$ cat config.mk
export PLATFORM = asap7
export DESIGN_NAME = lsu_bus_master
export DESIGN_NICKNAME = d
export VERILOG_FILES = /design/src/rtl/lsu_bus_master.sv
export SDC_FILE = /design/constraint.sdc
export NUM_CORES = 1
export LEC_CHECK = 0
export ABC_AREA = 1
export BUFFER_PORTS_ARGS = -buffer_cell BUFx2_ASAP7_75t_R
export CAP_MARGIN = 30
export CORE_UTILIZATION = 45
export CORNER = TC
export CTS_BUF_LIST = BUFx16f_ASAP7_75t_R
export DETAILED_ROUTE_END_ITERATION = 10
export HOLD_SLACK_MARGIN = 15.0
export MAX_ROUTING_LAYER = M5
export PLACE_DENSITY = 0.8
export SYNTH_ARGS = -nofsm -noshare
export SYNTH_HDL_FRONTEND = slang
export SYNTH_SLANG_ARGS = --single-unit
$ cat constraint.sdc
# times in ps, capacitances in fF
create_clock -name clk -period 510 [get_ports clk]
set_input_delay 102 -clock clk [delete_from_list [all_inputs] [get_ports clk]]
set_output_delay 102 -clock clk [all_outputs]
set_load 2 [all_outputs]
$ cat src/rtl/lsu_bus_master.sv
// ============================================================================
//  Module   : lsu_bus_master
//  Purpose  : Load/store initiator from the CPU MEM stage to a word-wide,
//             byte-enabled data bus, with misalign detection and a watchdog.
//  Options  : LSU_STORE_TRACE_EN - print a trace line on every store ack
//  Revision : 1.0 - initial release
// ============================================================================
`default_nettype none

module lsu_bus_master #(
    parameter int          TIMEOUT   = 255,
    parameter logic [31:0] ADDR_MASK = 32'h0000_3FFC
) (
    input  logic        clk,
    input  logic        rst,
    input  logic        cpu_valid,
    output logic        cpu_ready,
    input  logic [2:0]  cpu_op,
    input  logic [31:0] cpu_addr,
    input  logic [31:0] cpu_wdata,
    input  logic [31:0] cpu_pc,
    output logic        resp_valid,
    output logic [31:0] resp_rdata,
    output logic        resp_misalign,
    output logic        resp_timeout,
    output logic        bus_req,
    output logic        bus_we,
    output logic [31:0] bus_addr,
    output logic [3:0]  bus_be,
    output logic [31:0] bus_wdata,
    input  logic        bus_ack,
    input  logic [31:0] bus_rdata
);

    localparam logic [1:0] c_IDLE = 2'd0;
    localparam logic [1:0] c_REQ  = 2'd1;
    localparam logic [1:0] c_RESP = 2'd2;

    localparam logic [2:0] c_LW  = 3'd0;
    localparam logic [2:0] c_LH  = 3'd1;
    localparam logic [2:0] c_LB  = 3'd2;
    localparam logic [2:0] c_LHU = 3'd3;
    localparam logic [2:0] c_LBU = 3'd4;
    localparam logic [2:0] c_SW  = 3'd5;
    localparam logic [2:0] c_SH  = 3'd6;
    localparam logic [2:0] c_SB  = 3'd7;

    localparam int c_CNT_W = $clog2(TIMEOUT + 2);

    logic [1:0]         r_state;
    logic [1:0]         w_next;
    logic [2:0]         r_op;
    logic [31:0]        r_addr;
    logic [31:0]        r_wdata;
    logic [31:0]        r_pc;
    logic [31:0]        r_rdata;
    logic               r_misalign;
    logic               r_timeout;
    logic [c_CNT_W-1:0] r_cnt;

    logic               w_accept;
    logic               w_mis;
    logic               w_wdog;
    logic               w_we;
    logic [3:0]         w_be;
    logic [31:0]        w_wdata;
    logic [31:0]        w_lane;
    logic [31:0]        w_load;

    assign w_accept = cpu_valid && (r_state == c_IDLE);
    assign w_wdog   = (TIMEOUT != 0) && (r_cnt == c_CNT_W'(TIMEOUT - 1));

    always_comb begin
        w_mis = 1'b0;
        case (cpu_op)
            c_LW, c_SW:        w_mis = (cpu_addr[1:0] != 2'b00);
            c_LH, c_LHU, c_SH: w_mis = cpu_addr[0];
            default:           w_mis = 1'b0;
        endcase
    end

    // State register
    always_ff @(posedge clk) begin
        if (rst) r_state <= c_IDLE;
        else     r_state <= w_next;
    end

    // Next-state logic; an ack in the watchdog's final cycle still wins
    always_comb begin
        w_next = r_state;
        case (r_state)
            c_IDLE:  if (w_accept) w_next = w_mis ? c_RESP : c_REQ;
            c_REQ:   if (bus_ack || w_wdog) w_next = c_RESP;
            c_RESP:  w_next = c_IDLE;
            default: w_next = c_IDLE;
        endcase
    end

    // Latched access, watchdog count and completion status
    always_ff @(posedge clk) begin
        if (rst) begin
            r_op       <= 3'd0;
            r_addr     <= 32'd0;
            r_wdata    <= 32'd0;
            r_pc       <= 32'd0;
            r_rdata    <= 32'd0;
            r_misalign <= 1'b0;
            r_timeout  <= 1'b0;
            r_cnt      <= '0;
        end else begin
            case (r_state)
                c_IDLE: begin
                    r_cnt <= '0;
                    if (w_accept) begin
                        r_op       <= cpu_op;
                        r_addr     <= cpu_addr;
                        r_wdata    <= cpu_wdata;
                        r_pc       <= cpu_pc;
                        r_misalign <= w_mis;
                        r_timeout  <= 1'b0;
                        r_rdata    <= 32'd0;
                    end
                end
                c_REQ: begin
                    r_cnt <= r_cnt + 1'b1;
                    if (bus_ack)     r_rdata   <= w_load;
                    else if (w_wdog) r_timeout <= 1'b1;
                end
                default: ;
            endcase
        end
    end

    assign w_we = (r_op == c_SW) || (r_op == c_SH) || (r_op == c_SB);

    always_comb begin
        w_be    = 4'b0000;
        w_wdata = 32'd0;
        case (r_op)
            c_SW: begin
                w_be    = 4'b1111;
                w_wdata = r_wdata;
            end
            c_SH: begin
                w_be    = 4'b0011 << r_addr[1:0];
                w_wdata = {2{r_wdata[15:0]}};
            end
            c_SB: begin
                w_be    = 4'b0001 << r_addr[1:0];
                w_wdata = {4{r_wdata[7:0]}};
            end
            default: ;
        endcase
    end

    // Addressed lane shifted down to bit 0, then extended by op
    assign w_lane = bus_rdata >> {r_addr[1:0], 3'b000};

    always_comb begin
        w_load = 32'd0;
        case (r_op)
            c_LW:    w_load = bus_rdata;
            c_LH:    w_load = {{16{w_lane[15]}}, w_lane[15:0]};
            c_LHU:   w_load = {16'd0, w_lane[15:0]};
            c_LB:    w_load = {{24{w_lane[7]}}, w_lane[7:0]};
            c_LBU:   w_load = {24'd0, w_lane[7:0]};
            default: w_load = 32'd0;
        endcase
    end

    // Outputs; bus fields read zero outside REQ
    always_comb begin
        cpu_ready     = (r_state == c_IDLE);
        bus_req       = (r_state == c_REQ);
        resp_valid    = (r_state == c_RESP);
        bus_we        = bus_req && w_we;
        bus_addr      = bus_req ? ({r_addr[31:2], 2'b00} & ADDR_MASK) : 32'd0;
        bus_be        = bus_req ? w_be : 4'b0000;
        bus_wdata     = bus_req ? w_wdata : 32'd0;
        resp_rdata    = resp_valid ? r_rdata : 32'd0;
        resp_misalign = resp_valid && r_misalign;
        resp_timeout  = resp_valid && r_timeout;
    end

`ifdef LSU_STORE_TRACE_EN
    logic [31:0] w_lane_mask;
    assign w_lane_mask = {{8{bus_be[3]}}, {8{bus_be[2]}}, {8{bus_be[1]}}, {8{bus_be[0]}}};

    always @(posedge clk) begin
        if (!rst && bus_req && bus_ack && bus_we)
            $display("@%h: *%h <= %h", r_pc, bus_addr, bus_wdata & w_lane_mask);
    end
`else
    // PC is latched for tracing only; fold it away when tracing is off
    logic w_unused_pc;
    assign w_unused_pc = ^r_pc;
`endif

endmodule

`default_nettype wire

Word-level counts from Yosys, hierarchy flattened
Index checks and enable logic that the tools add are counted.
{"block": "totals", "inputBits": 135, "word_cells": 69, "output_inout_bits": 106, "register_bits": 94}
{"block": "classes", "mux": 20, "add_sub_neg": 1, "n_eq_ne": 19, "shift": 3, "reduce_logical": 18}
{"operator": "$pmux 32 s5", "n": 1}
{"operator": "$mux 32", "n": 4}
{"operator": "$pmux 32 s3", "n": 1}
{"operator": "$pmux 32 s2", "n": 1}
{"operator": "$shr 32x5->16", "n": 1}
{"operator": "$eq 3x3->1 const B", "n": 6}
{"operator": "$pmux 9 s2", "n": 1}
{"operator": "$mux 14", "n": 1}
{"operator": "$pmux 4 s3", "n": 1}
{"operator": "$add 9x1->9 const B", "n": 1}
{"operator": "$eq 3x2->1 const B", "n": 3}
{"operator": "$eq 9x8->1 const B", "n": 1}
{"operator": "$ne 2x1->1 const B", "n": 4}
{"operator": "$eq 3x1->1 const B", "n": 2}
{"operator": "$logic_not 3->1", "n": 2}
{"operator": "$mux 2", "n": 3}
{"operator": "$logic_and 1x1->1", "n": 4}
{"operator": "$mux 4", "n": 1}
{"operator": "$pmux 1 s2", "n": 2}
{"operator": "$pmux 2 s2", "n": 1}
{"operator": "$reduce_and 2->1", "n": 2}
{"operator": "$reduce_and 4->1", "n": 1}
{"operator": "$reduce_bool 2->1", "n": 2}
{"operator": "$shl 1x2->4 const A", "n": 1}
{"operator": "10 further kinds", "n": 14}

Longest topological paths before layout
Gate-level depths: netlist (run 1).
{"block": "depth", "ltp_word": 6, "depth_mapped": 10}

Least setup slack after synthesis (run 1)
Ideal clock, no wire load.
{"block": "synth_path", "kind": "reg-to-output", "start": "reg r_op[2]", "end": "out bus_wdata[23]", "arrival_ps": 230.5, "setup_slack_ps": 177.5, "stages_incl_launch_ff": 6, "path_buffers": 1, "cell_sequence": "DFFHQNx1 INVx1 AND3x1 BUFx2 AO32x1 AND2x2"}
{"block": "synth_via", "elab_chain_len": 3}
{"element": "start: declaration", "line_no": "52", "rtl": "logic [2:0] r_op;"}
{"element": "start signal: assignment", "line_no": "115", "rtl": "r_op <= cpu_op;"}
{"element": "$eq 3x3->1", "line_no": "139", "rtl": "case (r_op)"}
{"element": "$pmux 32 s3 *", "line_no": "139"}
{"element": "$mux 32 *", "line_no": "179", "rtl": "bus_wdata = bus_req ? w_wdata : 32'd0;"}
{"element": "end: declaration", "line_no": "30", "rtl": "output logic [31:0] bus_wdata,"}
Mark *: on every way between the ends. The rest lies on a longest branch, timed or not.

Worst setup path in the final report (run 1)
{"block": "layout_path", "start": "reg r_op[0]", "end": "out bus_wdata[14]"}
The elaborated chain is that of the path after synthesis.

==> results of run 1 <==
==> placed cells by master, fill, tap and decap left out <==
cell type / n
NOR2x1: 33
XOR2x2: 1
BUFx3: 14
AND4x1: 1
NAND2x1: 75
INVx2: 6
AND3x4: 1
NAND3x1: 1
AO32x1: 8
OAI21x1: 52
TIELOx1: 20
OR3x1: 10
OA21x2: 124
DFFHQNx1: 94
INVx6: 1
BUFx16f: 9
AND2x2: 32
INVx3: 2
AOI21x1: 70
OA211x2: 3
INVx5: 4
NOR3x1: 1
AOI22x1: 8
OR2x2: 2
AO21x1: 9
NAND2x2: 2
INVx1: 110
NOR2x2: 2
BUFx2: 170
AND3x1: 70
==> worst max-delay path: cells and delay by family, from the launching register on <==
kind                   cells  cell delay [ps]
flip-flops                 1               79
buffers and inverters      3              115
AO/OA/AOI/OAI              1               13
AND/OR/NAND/NOR            2              115
==> Yosys cell counts, drive strengths merged <==
cell type	n	area share
OA21	124	0.14
INV	116	0.058
DFFHQN	94	0.31
BUF	80	0.070
NAND2	77	0.076
AND3	71	0.070
AOI21	70	0.091
OAI21	52	0.067
NOR2	35	0.035
AND2	32	0.031
OR3	10	0.0097
AO21	9	0.0088
AO32	8	0.010
AOI22	8	0.013
OA211	3	0.0039
OR2	2	0.0019
AND4	1	0.0011
NAND3	1	0.0018
NOR3	1	0.0018
TIELO	1	0.00049
XOR2	1	0.0018
==> routing by layer <==
layer | share of wire | up-vias
M1 | - | 2828
M2 | 0.39 | 3666
M3 | 0.44 | 436
M4 | 0.11 | 104
M5 | 0.056 | 0
M6 | 0 | 0
M7 | 0 | -
==> logic make-up after synthesis <==
family	after synthesis	synth area share
AO/OA/AOI/OAI	274	0.3352
other	1	0.0004868
buffers and inverters	196	0.1279
flip-flops	94	0.3050
XOR/XNOR	1	0.001785
AND/OR/NAND/NOR	230	0.2296
==> final timing paths <==
path                            cells past startpoint                        to
worst max register to register                      7  r_rdata[17]$_SDFFE_PP0P_
worst max-delay path                                6             bus_wdata[14]
worst min register to register                      1    r_timeout$_SDFFE_PP0P_
worst min-delay path                                1    r_timeout$_SDFFE_PP0P_
==> through the flow <==
step | std cells | utilization | hold WS (ps) | cell area (sq um)
2_1_floorplan | 815 | - | 51.38 | 90.69
3_3_place_gp | 1023 | 0.5108 | 52.98 | 101.1
3_5_place_dp | 1023 | 0.5108 | 53.50 | 101.1
4_1_cts | 1039 | 0.5284 | 53.54 | 104.6
5_1_grt | 1039 | 0.5284 | 55.22 | 104.6
6_report | 1039 | 0.5284 | 53.13 | 104.6
==> area by class of cell <==
type | instances | area, sq um
fill | 1066 | 93.31
timing repair buffer | 184 | 13.62
tap | 104 | 3.033
multi-input combinational | 505 | 50.91
clock buffer | 9 | 2.887
inverter | 116 | 5.220
sequential | 94 | 27.41
tie | 20 | 0.8748
clock inverter | 7 | 0.6124
==> report_power, final <==
| part | switching, mW | leakage [nW] | internal [mW] | total [mW] |
|---|---|---|---|---|
| sequential | 0.00762 | 21.0 | 0.241 | 0.249 |
| combinational | 0.0993 | 69.4 | 0.0659 | 0.165 |
| clock | 0.0952 | 5.32 | 0.128 | 0.223 |
| total | 0.202 | 95.7 | 0.435 | 0.637 |
==> registers in the layout (all words and copies together) (netlist names) <==
name,cells
r_rdata,32
r_wdata,32
r_addr,14
r_cnt,9
r_op,3
r_state,2
r_misalign,1
r_timeout,1
==> run summary, run 1 <==
M3 routed WL - 881 microns
Post CTS Setup Buffer Count - 0
Power Dens Cells - 6092 mW/mm^2
wl on M2 - 778 microns
post-route ant nets - 0
status - complete, no violations
Lkg Pwr - 95.71 nW
drt first pass iters - 4
Max Fclk - 2.092 GHz
final number of hold-violating endpoints - 0
CTS-repair resized insts - 0
crit path cell chain - INVx1, AND3x1, BUFx3, NAND2x1, AOI21x1, BUFx2
Distinct cells, synth - 31
root buf cell - BUFx16f
crit path capture type - output pin
grt M4 use - 0.03510
#FFs+latches synth - 94
Worst path slowest cell - AND3x1
R2R Setup Slk - 117 ps
wire length on M4 - 224 microns
setup_tns - 0 ps
Skew-Pair Late Insertion Delay - 49 ps
CTS clk-pin slew, worst paths - 12 ps
Die H - 16.13 microns
# diodes - 0
Worst Skew - 4.112 ps
crit path launch type - flop
CTS tree - done
WL per Instance - 1.920 microns
Syn Inst Count - 796
final setup vio count - 0
full die area - 260.2 sq um
Total GRT Usage - 0.1202
CP max FO - 21
cell row count - 52
H-tree depth - 3
share of cells above drive strength 1 - 0.3989
final wirelength - 1995 microns
Tot Pwr - 0.6370 mW
vias per cell - 6.770
Crit path arrival time - 376 ps
CORE AREA - 197.9 sq um
area delta synth->final - 16.37%
Slew headroom - 0.3536
CP max stage delay - 100 ps
M2 Usage GRT - 0.2105
RSZ-0062 raised after global routing - false
vias - 7,034
vias in the first global route - 6,529
Hold Buf Count CTS - 0
mapped cell area - 89.86 sq um
Setup WS pre-CTS - 90.42 ps
Setup CP Type - flop to output pin
Initial Util - 0.4541
max-slew violations - 0
period utilization - 0.9373
drt drc - 0
reg2reg start - r_addr[0]$_SDFFE_PP0P_
Port Buf Inserts - 170
largest net degree at the start of global routing - 53
I/O pins - 241
Max-cap violations - 0
HP Class - flop to flop
first-pass GRT wire length - 3109 microns
CTS Sinks - 94
Die X - 16.13 microns
syn_area_per_cell - 0.1129 sq um
Remaining Overflow, GRT - 0
NumNets Final - 1,065
CTS Buffer Depth - 2
CP startpoint - r_op[0]$_SDFFE_PP0P_
Post-DP HPWL - 1469 microns
fin crit period - 478.0 ps
Most Crowded Layer GR - M2
Slew @ Worst Pin - 206.9 ps
VDD IR max - 0.002442 V
CTS buffer count - 9
GP Congestion - 0.6286
Setup WS post-layout - 31.98 ps
min-delay src - r_timeout$_SDFFE_PP0P_
sequential fraction of the synthesis area - 0.3050
Ys Warns - 1
initial drt markers - 89
Crit path required time - 408 ps
grt M3 use - 0.1692
(Power assumes the default switching activity.)
==> run 2, diff against run 1 <==
==> constraint.sdc (replaced) <==
# times in ps, capacitances in fF
create_clock -name clk -period 510 [get_ports clk]
set_input_delay 102 -clock clk [delete_from_list [all_inputs] [get_ports clk]]
set_output_delay 102 -clock clk [all_outputs]
set_load 1 [all_outputs]
==> run 2 against run 1 <==
  * Worst setup slack improved by 1.5 ps
  * Sequential power barely moved
  * Die area did not move
  * First-iteration DRC count rose by 63%
  * Core utilization rose by 0.35 points
  * Critical path type unchanged
  * Global-route usage barely moved
  * Highest routed layer unchanged
  * Power rose by 3.5%
  * Critical endpoint is now bus_wdata[11]
  * Critical path depth did not move
==> run summary, run 2 (same netlist as run 1, synthesis figures left out) <==
status - complete, no violations
CORE AREA - 197.9 sq um
post-route ant nets - 0
Crit path required time - 408 ps
CTS tree - done
share of cells above drive strength 1 - 0.3989
CTS clk-pin slew, worst paths - 14 ps
Post-DP HPWL - 1476 microns
max-slew violations - 0
Skew-Pair Late Insertion Delay - 49 ps
largest net degree at the start of global routing - 53
Post CTS Setup Buffer Count - 0
cell row count - 52
most common cell after layout, fill and taps aside - BUFx2
final number of hold-violating endpoints - 0
Worst path slowest cell - AND3x1
Total GRT Usage - 0.1207
full die area - 260.2 sq um
WL per Instance - 1.942 microns
top flop regs - r_rdata: 32 flops, r_wdata: 32 flops, r_addr: 14 flops
first-pass GRT wire length - 3135 microns
crit path capture type - output pin
crit path cell chain - INVx1, AND3x1, BUFx3, NAND2x1, AOI21x1, BUFx2
Max-cap violations - 0
initial drt markers - 145
Worst Skew - 4.105 ps
Max Fclk - 2.099 GHz
vias - 7,004
hold slack - 53.73 ps
Die X - 16.13 microns
CTS-repair resized insts - 0
RSZ-0062 raised after global routing - false
root buf cell - BUFx16f
HP Class - flop to flop
final setup vio count - 0
CP max FO - 21
NumNets Final - 1,065
period utilization - 0.9343
crit path launch type - flop
CTS buffer count - 9
Die H - 16.13 microns
Slew headroom - 0.3315
Lkg Pwr - 96.56 nW
cell family with most CP delay - simple AND/OR/NAND/NOR gates
CP max stage delay - 99 ps
area delta synth->final - 17.15%
vias in the first global route - 6,496
Placed Area - 101.1 sq um
Crit path arrival time - 374 ps
Final Instance Area - 105.3 sq um
Setup CP Type - flop to output pin
H-tree depth - 3
crit path buf inv count - 3
commonest non-fill, non-tap cells in the layout - BUFx2 (170), OA21x2 (124), INVx1 (110)
Initial Util - 0.4541
vias per cell - 6.741
setup_tns - 0 ps
Slew @ Worst Pin - 213.9 ps
drt drc - 0
Hold Buf Count CTS - 0
drt first pass iters - 4
# diodes - 0
Remaining Overflow, GRT - 0
CTS Buffer Depth - 2
Port Buf Inserts - 170
GP Congestion - 0.6318
VDD IR max - 0.002330 V
FILL cells - 1,107
CTS Sinks - 94
final wirelength - 2018 microns
fin crit period - 476.5 ps
Power Dens Cells - 6265 mW/mm^2
I/O pins - 241
## run 2: cell count changes in the layout (fill, tap and decap cells not counted), sizes merged
cell	before	now
BUF	193	194
CKINVDC	0	1
INV	123	121
## run 2: layer usage
| layer | part of all wire | track usage | routed length [microns] | vias to the layer above |
|---|---|---|---|---|
| M6 | 0 | - | 0 | 0 |
| M7 | 0 | - | 0 | - |
| M5 | 0.058 | 0.03661 | 117 | 0 |
| M3 | 0.44 | 0.1679 | 898 | 428 |
| M4 | 0.11 | 0.04140 | 225 | 103 |
| M2 | 0.39 | 0.2111 | 777 | 3645 |
| M1 | - | - | - | 2828 |
## run 2: layout make-up
cell class | instances | area (sq um) | area share
tap | 104 | 3.033 | 0.02881
tie | 20 | 0.8748 | 0.008310
multi-input combinational | 505 | 50.91 | 0.4837
inverter | 116 | 5.220 | 0.04958
timing repair buffer | 184 | 13.68 | 0.1299
clock buffer | 10 | 3.208 | 0.03047
clock inverter | 6 | 0.9331 | 0.008864
sequential | 94 | 27.41 | 0.2604
## run 2: final timing paths
check | start | to | slack [ps] | cells after the start
worst max-delay path | r_op[0]$_SDFFE_PP0P_ | bus_wdata[11] | 34 | 6
worst max register to register | r_addr[0]$_SDFFE_PP0P_ | r_rdata[30]$_SDFFE_PP0P_ | 115 | 7
worst min register to register | r_timeout$_SDFFE_PP0P_ | r_timeout$_SDFFE_PP0P_ | 54 | 1
worst min-delay path | r_timeout$_SDFFE_PP0P_ | r_timeout$_SDFFE_PP0P_ | 54 | 1
## run 2: per-stage QoR
| step | setup WS [ps] | std cells | power, mW | utilization |
|---|---|---|---|---|
| after floorplan | 180.0 | 815 | 0.3985 | - |
| after global placement | 94.24 | 1023 | 0.4167 | 0.5111 |
| after detailed placement | 89.88 | 1023 | 0.4181 | 0.5111 |
| after CTS | 33.72 | 1039 | 0.6618 | 0.5320 |
| after global routing | 14.90 | 1039 | 0.6772 | 0.5320 |
| final | 33.52 | 1039 | 0.6595 | 0.5320 |
## run 2: power by group
part | switching [mW] | internal [mW]
clock network | 0.104 | 0.144
logic | 0.0979 | 0.0660
registers | 0.00762 | 0.240
total | 0.209 | 0.450
